<file path="src/rtl/conv_pkg.sv">
// Shared widths, FSM state encoding and the result clip helper for the
// 2-tap convolution scheduler.
package conv_pkg;

    localparam int DW    = 12;
    localparam int CW    = 12;
    localparam int RW    = 13;
    localparam int RES_W = DW + CW + 1;

    typedef enum logic [2:0] {
        IDLE  = 3'd0,
        ISSUE = 3'd1,
        WAIT  = 3'd2,
        OUT   = 3'd3,
        FETCH = 3'd4
    } state_t;

    typedef struct packed {
        logic [RW-1:0] data;
        logic          sat;
    } sat_t;

    // In range exactly when every bit from the RW sign position upward agrees.
    function automatic sat_t sat_rw(input logic signed [RES_W-1:0] v);
        sat_t                 r;
        logic [RES_W-RW:0]    top;
        top = v[RES_W-1:RW-1];
        if ((&top) || !(|top)) begin
            r.data = v[RW-1:0];
            r.sat  = 1'b0;
        end else if (v[RES_W-1]) begin
            r.data = {1'b1, {(RW-1){1'b0}}};
            r.sat  = 1'b1;
        end else begin
            r.data = {1'b0, {(RW-1){1'b1}}};
            r.sat  = 1'b1;
        end
        return r;
    endfunction

endpackage

</file>
<file path="src/rtl/conv_sat.sv">
// Combinational clip of the raw datapath sum to RW bits, with a flag when
// the value had to be limited.
module conv_sat
    import conv_pkg::*;
(
    input  logic signed [RES_W-1:0] raw,
    output logic signed [RW-1:0]    data,
    output logic                    sat
);

    sat_t res_s;

    assign res_s = sat_rw(raw);
    assign data  = res_s.data;
    assign sat   = res_s.sat;

endmodule

</file>
<file path="src/rtl/conv_sched.sv">
// Frame scheduler for the shared 2-tap convolution datapath: sliding window,
// coefficient shadow/active registers and one start/done job per output.
module conv_sched
    import conv_pkg::*;
#(
    parameter int                    FRAME_LEN = 8,
    parameter logic signed [CW-1:0]  C0_RST    = 12'sd2,
    parameter logic signed [CW-1:0]  C1_RST    = -12'sd5
) (
    input  logic                    clk,
    input  logic                    reset,
    input  logic                    cfg_we,
    input  logic                    cfg_sel,
    input  logic signed [CW-1:0]    cfg_data,
    input  logic                    in_valid,
    input  logic signed [DW-1:0]    in_data,
    output logic                    in_ready,
    output logic signed [DW-1:0]    dp_x0,
    output logic signed [DW-1:0]    dp_x1,
    output logic signed [CW-1:0]    dp_c0,
    output logic signed [CW-1:0]    dp_c1,
    output logic                    dp_start,
    input  logic                    dp_done,
    input  logic signed [RES_W-1:0] dp_result,
    output logic                    out_valid,
    output logic signed [RW-1:0]    out_data,
    output logic                    out_sat,
    output logic                    out_last,
    input  logic                    out_ready,
    output logic                    busy
);

    localparam int CNT_W = $clog2(FRAME_LEN + 1);

    state_t               state_r;
    logic [CNT_W-1:0]     cnt_r;
    logic                 tail_r;
    logic signed [DW-1:0] x_cur_r;
    logic signed [DW-1:0] x_prev_r;
    logic signed [CW-1:0] c0_sh_r;
    logic signed [CW-1:0] c1_sh_r;
    logic signed [CW-1:0] c0_act_r;
    logic signed [CW-1:0] c1_act_r;
    logic                 in_ready_r;
    logic                 dp_start_r;
    logic                 out_valid_r;
    logic signed [RW-1:0] out_data_r;
    logic                 out_sat_r;
    logic                 out_last_r;
    logic                 busy_r;
    logic signed [RW-1:0] sat_data_s;
    logic                 sat_flag_s;

    conv_sat u_sat (
        .raw  (dp_result),
        .data (sat_data_s),
        .sat  (sat_flag_s)
    );

    // Shadow coefficients accept writes at any time; frames copy them on start.
    always_ff @(posedge clk or negedge reset) begin
        if (!reset) begin
            c0_sh_r <= C0_RST;
            c1_sh_r <= C1_RST;
        end else if (cfg_we) begin
            if (cfg_sel) begin
                c1_sh_r <= cfg_data;
            end else begin
                c0_sh_r <= cfg_data;
            end
        end
    end

    // Job sequencing: accept sample, issue job, capture result, hand it off.
    always_ff @(posedge clk or negedge reset) begin
        if (!reset) begin
            state_r     <= IDLE;
            cnt_r       <= {CNT_W{1'b0}};
            tail_r      <= 1'b0;
            x_cur_r     <= {DW{1'b0}};
            x_prev_r    <= {DW{1'b0}};
            c0_act_r    <= {CW{1'b0}};
            c1_act_r    <= {CW{1'b0}};
            in_ready_r  <= 1'b0;
            dp_start_r  <= 1'b0;
            out_valid_r <= 1'b0;
            out_data_r  <= {RW{1'b0}};
            out_sat_r   <= 1'b0;
            out_last_r  <= 1'b0;
            busy_r      <= 1'b0;
        end else begin
            case (state_r)
                IDLE: begin
                    if (in_valid && in_ready_r) begin
                        c0_act_r   <= c0_sh_r;
                        c1_act_r   <= c1_sh_r;
                        x_cur_r    <= in_data;
                        x_prev_r   <= {DW{1'b0}};
                        cnt_r      <= CNT_W'(1);
                        tail_r     <= 1'b0;
                        in_ready_r <= 1'b0;
                        dp_start_r <= 1'b1;
                        busy_r     <= 1'b1;
                        state_r    <= ISSUE;
                    end else begin
                        in_ready_r <= 1'b1;
                    end
                end
                ISSUE: begin
                    dp_start_r <= 1'b0;
                    state_r    <= WAIT;
                end
                WAIT: begin
                    if (dp_done) begin
                        out_data_r  <= sat_data_s;
                        out_sat_r   <= sat_flag_s;
                        out_last_r  <= tail_r;
                        out_valid_r <= 1'b1;
                        state_r     <= OUT;
                    end
                end
                OUT: begin
                    if (out_ready) begin
                        out_valid_r <= 1'b0;
                        if (tail_r) begin
                            cnt_r      <= {CNT_W{1'b0}};
                            x_prev_r   <= {DW{1'b0}};
                            tail_r     <= 1'b0;
                            out_last_r <= 1'b0;
                            busy_r     <= 1'b0;
                            in_ready_r <= 1'b1;
                            state_r    <= IDLE;
                        end else if (cnt_r == CNT_W'(FRAME_LEN)) begin
                            // Tail output flushes the last sample with a zero input.
                            x_prev_r   <= x_cur_r;
                            x_cur_r    <= {DW{1'b0}};
                            tail_r     <= 1'b1;
                            dp_start_r <= 1'b1;
                            state_r    <= ISSUE;
                        end else begin
                            x_prev_r   <= x_cur_r;
                            in_ready_r <= 1'b1;
                            state_r    <= FETCH;
                        end
                    end
                end
                FETCH: begin
                    if (in_valid && in_ready_r) begin
                        x_cur_r    <= in_data;
                        cnt_r      <= cnt_r + CNT_W'(1);
                        in_ready_r <= 1'b0;
                        dp_start_r <= 1'b1;
                        state_r    <= ISSUE;
                    end
                end
                default: begin
                    in_ready_r  <= 1'b0;
                    dp_start_r  <= 1'b0;
                    out_valid_r <= 1'b0;
                    busy_r      <= 1'b0;
                    state_r     <= IDLE;
                end
            endcase
        end
    end

    assign in_ready  = in_ready_r;
    assign dp_x0     = x_cur_r;
    assign dp_x1     = x_prev_r;
    assign dp_c0     = c0_act_r;
    assign dp_c1     = c1_act_r;
    assign dp_start  = dp_start_r;
    assign out_valid = out_valid_r;
    assign out_data  = out_data_r;
    assign out_sat   = out_sat_r;
    assign out_last  = out_last_r;
    assign busy      = busy_r;

endmodule

</file>
<file path="config.mk">
export PLATFORM = ihp-sg13g2
export DESIGN_NAME = conv_sched
export DESIGN_NICKNAME = d
export VERILOG_FILES = /design/src/rtl/conv_pkg.sv /design/src/rtl/conv_sat.sv /design/src/rtl/conv_sched.sv
export SDC_FILE = /design/constraint.sdc
export NUM_CORES = 1
export LEC_CHECK = 0
export BUFFER_PORTS_ARGS = -buffer_cell sg13g2_buf_2
export CORE_ASPECT_RATIO = 1.5
export CORE_MARGIN = 30
export CORE_UTILIZATION = 28
export DETAILED_ROUTE_END_ITERATION = 8
export PLACE_DENSITY = 0.46
export RECOVER_POWER = 50
export SETUP_SLACK_MARGIN = 0.05
export SKIP_CTS_REPAIR_TIMING = 1
export SYNTH_ARGS = -nofsm -noshare
export SYNTH_HDL_FRONTEND = slang
export SYNTH_SLANG_ARGS = --single-unit
</file>
<file path="constraint.sdc">
create_clock -name clk -period 1.2 [get_ports clk]
set_input_delay 0.06 -clock clk [delete_from_list [all_inputs] [get_ports clk]]
set_output_delay 0.06 -clock clk [all_outputs]
set_load 0.01 [all_outputs]
</file>
==> summary.txt, run 1 <==
Status
  • Status: finished, violations left
  • Failing checks: fanout limit

Clocking
  • Clock tree sinks: 99
  • Latest clock arrival within the worst-skew pair: 300 ps
  • CTS tree: done
  • Max Root-Sink Buffers: 2
  • CTS Buf Count: 17
  • Reg clk slew, reported paths: 30 ps
  • H-tree levels: 4
  • Root Buffer: buf_8

Finish
  • Most frequent cells in the layout: buf_2, dfrbpq_1, buf_1
  • Commonest non-fill, non-tap cell in the layout: buf_2
  • Layout area overhead: 35.47%
  • Layout cell share with drive strength beyond 1: 0.2455
  • Nets: 660
  • Fin cells: 615
  • Ant diodes: 0
  • Final Core Density: 0.3826
  • Fill cells: 1723

Drt
  • Initial DRC count: 155
  • Wire length on Metal2: 9825 µm
  • Metal4 WL post-DR: 180 µm
  • Metal3 wire length: 8819 µm
  • Total Wirelength: 18830 µm
  • WL/cell: 30.61 µm
  • DRT Pass-1 Iters: 4
  • Routed vias/inst: 5.774
  • # DRC: 0
  • Vias: 3551
  • Routed Antenna Nets: 0

Placement
  • Post-Place Worst Slack: 59.79 ps
  • RD Place Congestion: 0.5747
  • # port buffers: 122
  • Hpwl dp: 15060 µm
  • Cells after DPL: 547

Floorplanning
  • Core area: 0.02783 mm²
  • Chip width: 196.8 µm
  • Row cnt: 54
  • Die Y: 265.2 µm
  • Initial Util: 0.2824
  • Tapcell count: 0
  • Die area: 0.05218 mm²
  • Io pins: 123

Synthesis
  • Synth warn: 1
  • Cells after synthesis: 387
  • Post-Synthesis Net Count: 443
  • Synthesized area: 0.007858 mm²
  • Flops & latches, synth: 99
  • Syn_area_per_cell: 20.31 µm²
  • Sequential share of the synthesized area: 0.6173
  • Count of different cell masters after synthesis: 31

Flow run
  • MaxCap Viol Count: 0

Setup path
  • Reg2Reg Depth: 5
  • Worst-path cell chain: nor2b_2 -> buf_1 -> and4_1 -> buf_4 -> o21ai_1
  • Worst R2R Start: state_r[1]
  • CP delay by family, top: simple AND/OR/NAND/NOR gates
  • CP Class: flip-flop to flip-flop
  • CP startpoint: state_r[1]
  • Setup crit end kind: flip-flop
  • CP peak stage delay: 260 ps
  • Reg2reg end: dp_x0[2]
  • Startpoint types: flip-flop
  • Critical Path Sink: dp_x0[2]
  • Critical path depth: 5
  • Crit-path slowest cell: and4_1
  • CP Max Fanout: 8
  • WP data arrival: 1290 ps
  • Worst R2R Setup Slack: 90 ps
  • Buf/Inv on CP: 2
  • WP data required: 1380 ps

STA
  • Final WS setup: 94.09 ps
  • Final Setup Violations: 0
  • F_max: 904.2 MHz
  • Worst rel slew slack: 0.8436
  • Fin crit share: 0.9216
  • RSZ-0062 raised after global routing: yes
  • Pins over their fanout limit: 1
  • Max-slew violations: 0
  • Hold Fails Final Rpt: 0
  • Fin Clk Skew: 12.79 ps
  • Min Tclk post-route: 1106 ps
  • Worst-Margin Slew: 392.1 ps
  • Setup_tns: 0 ps

Power and ir drop
  • Max IR drop VDD: 0.03670 V
  • PwrDens: 1185 mW/mm²
  • Leakage: 1.154 µW

Worst hold path
  • Hold depth: 3
  • Hold crit path type: input port to flip-flop

Global routing
  • Total gr overflow: 0
  • Antenna violations before repair: 0
  • Largest net degree at the start of global routing: 17
  • Gr usage total: 0.04823
  • Vias in the first global route: 3634
  • First-pass GRT wire length: 27420 µm
[state kept, by name, summed over array words and instances (netlist names)]
name / flops
busy: 1
c0_sh_r: 12
c1_sh_r: 12
cnt_r: 4
dp_c0: 12
dp_c1: 12
dp_start: 1
dp_x0: 12
dp_x1: 12
in_ready: 1
out_data: 13
out_last: 1
out_sat: 1
out_valid: 1
state_r: 3
tail_r: 1
[metrics by stage]
stage / hold WS, ps / area (µm²) / power (µW)
global route: 11.98 / 10650 / 13270
detailed placement: 211.4 / 9257 / 9635
floorplan: 141.3 / 7858 / 8161
finish: 20.73 / 10650 / 12620
CTS: -126.3 / 10080 / 12740
global placement: 215.0 / 9257 / 9601
[final cells by class]
type                       count  area, µm²  area share
clock inverter                13      70.76    0.006647
multi-input combinational    243       2613      0.2454
timing repair buffer         223       2252      0.2115
clock buffer                  17      749.3     0.07039
sequential                    99       4852      0.4558
inverter                      20      108.9     0.01023
[cell usage after synthesis, drive strengths merged]
master	count	area, µm²
dfrbpq	99	4850
o21ai	57	517.1
nand2	47	341.1
mux2	39	707.6
a22oi	26	282.1
buf	25	286.7
inv	20	108.9
and2	15	136.1
nand3	9	81.65
a21oi	7	68.95
nand4	6	65.32
nor2	6	47.17
nor3	6	54.43
nor4	6	87.09
or2	4	36.29
and3	3	38.10
a21o	2	25.40
and4	2	29.03
nand2b	2	18.14
nand3b	2	25.40
nor2b	2	21.77
a221oi	1	14.52
or4	1	14.52
[cell families (layout without fill, tap and decap cells)]
logic type / after synthesis / count (layout) / synth area share
and+or+nand+nor: 111 / 111 / 0.1268
DFF: 99 / 99 / 0.6173
buffers and inverters: 45 / 273 / 0.05034
muxes: 39 / 39 / 0.09006
AOI/OAI and AO/OA: 93 / 93 / 0.1156
[worst reg2reg max path, delay by kind of cell (launching register included)]
| family | cells | stage delay [ps] |
|---|---|---|
| compound gates | 1 | 80 |
| flops | 1 | 220 |
| buf+inv | 2 | 280 |
| simple gates | 2 | 410 |
[metal layers]
metal,part of all wire,vias up,GRT usage
Metal3,0.47,43,0.08095
Metal2,0.52,1620,0.1157
Metal1,-,1888,-
Metal4,0.0096,0,0
Metal5,0,-,0
[how the worst min path moves through the flow]
stage | endpoint | slack, ps | from
global placement | c1_sh_r[7] | 220 | cfg_data[7]
detailed placement | c1_sh_r[10] | 210 | cfg_data[10]
CTS | c1_sh_r[10] | -130 | cfg_data[10]
floorplan | c0_sh_r[1] | 140 | cfg_data[1]
finish | c1_sh_r[10] | 20 | cfg_we
global route | c1_sh_r[10] | 10 | cfg_we
[power by group]
| part | switching (µW) | internal (µW) |
|---|---|---|
| registers | 481 | 6130 |
| clock network | 1020 | 2030 |
| logic | 1480 | 1490 |
| total | 2980 | 9640 |
Power figures use the tool's default switching activity.
==> run 2, diff against run 1 <==
--- a/config.mk
+++ b/config.mk
@@ -6,10 +6,11 @@
 export NUM_CORES = 1
 export LEC_CHECK = 0
 export BUFFER_PORTS_ARGS = -buffer_cell sg13g2_buf_2
-export CORE_ASPECT_RATIO = 1.5
+export CORE_ASPECT_RATIO = 0.8
 export CORE_MARGIN = 30
 export CORE_UTILIZATION = 28
 export DETAILED_ROUTE_END_ITERATION = 8
+export HOLD_SLACK_MARGIN = 0.06
 export PLACE_DENSITY = 0.46
 export RECOVER_POWER = 50
 export SETUP_SLACK_MARGIN = 0.05
==> run 2 against run 1 <==
  * Global-route usage fell by 0.061 points
  * Wire length rose by 1.2%
  * The flow still finishes with violations (fanout limit)
  * Clock-buffer cell count did not move
  * Largest cell class unchanged
  * Via count rose by 1.8%
  * Combinational power fell by 5%
  * Critical endpoint is now out_data[4]
==> summary.txt, run 2 (synthesis results as in run 1) <==
Power and ir drop
  • PwrDens: 1171 mW/mm²
  • Leakage: 1.125 µW
  • Max IR drop VDD: 0.03007 V

Worst hold path
  • Hold Path End: state_r[0]
  • Hold crit path type: input port to flip-flop
  • Hold Crit Start: dp_done
  • Hold depth: 6

Setup path
  • Worst R2R Start: state_r[0]
  • WP data required: 1380 ps
  • CP Class: input port to flip-flop
  • Setup crit end kind: flip-flop
  • Worst R2R Setup Slack: 140 ps
  • Startpoint types: input port
  • CP Max Fanout: 8
  • Reg2Reg Depth: 6
  • Reg2reg end: out_data[12]
  • WP data arrival: 1270 ps

Floorplanning
  • Initial Util: 0.2855
  • Row cnt: 39
  • Die area: 0.05189 mm²
  • Core area: 0.02753 mm²
  • Io pins: 123
  • Die Y: 209.8 µm
  • Chip width: 247.3 µm
  • Tapcell count: 0

Drt
  • Vias: 3615
  • # DRC: 0
  • Total Wirelength: 19050 µm
  • Initial DRC count: 189
  • Routed Antenna Nets: 0
  • DRT Pass-1 Iters: 4
  • Routed vias/inst: 5.793
  • WL/cell: 30.53 µm

STA
  • Final WS setup: 104.2 ps
  • Worst-Margin Slew: 346.1 ps
  • Setup_tns: 0 ps
  • Worst rel slew slack: 0.8620
  • RSZ-0062 raised after global routing: no
  • F_max: 912.6 MHz
  • Max-slew violations: 0
  • Fin Clk Skew: 8.837 ps
  • Pins over their fanout limit: 1
  • Fin crit share: 0.9131
  • Min Tclk post-route: 1096 ps
  • Hold Fails Final Rpt: 0
  • Final Setup Violations: 0

Finish
  • Most frequent cells in the layout: buf_1, dfrbpq_1, buf_2
  • Layout area overhead: 35.49%
  • Ant diodes: 0
  • Max FFs per register: 13
  • Layout cell share with drive strength beyond 1: 0.1603
  • Commonest non-fill, non-tap cell in the layout: buf_1
  • Nets: 669

Global routing
  • Total gr overflow: 0
  • Largest net degree at the start of global routing: 17
  • Antenna violations before repair: 0
  • Vias in the first global route: 3741
  • First-pass GRT wire length: 27270 µm
  • Gr usage total: 0.04761

Clocking
  • Max Root-Sink Buffers: 2
  • Latest clock arrival within the worst-skew pair: 310 ps
  • CTS Buf Count: 17
  • H-tree levels: 4
  • Clock tree sinks: 99
  • CTS tree: done
  • Root Buffer: buf_8
  • Reg clk slew, reported paths: 30 ps

Placement
  • Post-Place Worst Slack: 41.78 ps
  • Hpwl dp: 14720 µm
  • # port buffers: 122
  • RD Place Congestion: 0.5196

Status
  • Status: finished, violations left
  • Failing checks: fanout limit

Flow run
  • MaxCap Viol Count: 0
-- run 2: where the power goes --
part	switching, µW	internal (µW)	total (µW)
clock network	1020	2030	3050
registers	468	6130	6600
logic	1490	1330	2820
-- run 2: metal layers --
metal	share of wire	global-route usage	wire length, µm	vias to the layer above
Metal5	0.00037	0	7	-
Metal4	0.018	0	352	2
Metal3	0.45	0.08033	8545	51
Metal2	0.53	0.1134	10140	1657
Metal1	-	-	-	1905
-- run 2: worst max path at each step --
stage | start | endpoint | depth (start not counted)
global placement | state_r[1] | dp_c0[6] | 5
floorplan | state_r[0] | dp_x1[10] | 7
finish | dp_result[24] | out_data[4] | 7
global route | reset | c0_sh_r[7] | 4
detailed placement | state_r[0] | out_data[3] | 6
CTS | state_r[0] | out_data[3] | 6
-- run 2: cell type report --
class	count	area [µm²]
fill	1741	16880
sequential	99	4854
multi-input combinational	243	2631
timing repair buffer	232	2234
clock buffer	17	749.3
inverter	20	108.9
clock inverter	13	70.76
-- run 2: through the flow --
| step | power (µW) | area (µm²) | std cells | util | hold WS (ps) |
|---|---|---|---|---|---|
| after floorplan | 8161 | 7858 | 387 | - | 141.3 |
| after global routing | 13140 | 10650 | 624 | 0.3868 | 100.1 |
| after detailed placement | 9587 | 9186 | 542 | 0.3337 | 216.9 |
| final | 12470 | 10650 | 624 | 0.3868 | 119.6 |
| after global placement | 9557 | 9186 | 542 | 0.3337 | 211.7 |
| after CTS | 12690 | 10010 | 572 | 0.3635 | -131.9 |
-- run 2: critical path: stages --
cell	delay [ps]
dlygate4sd3_1	340
buf_2	80
nand2_1	80
nor4_2	330
buf_4	220
o21ai_1	70
a22oi_1	80
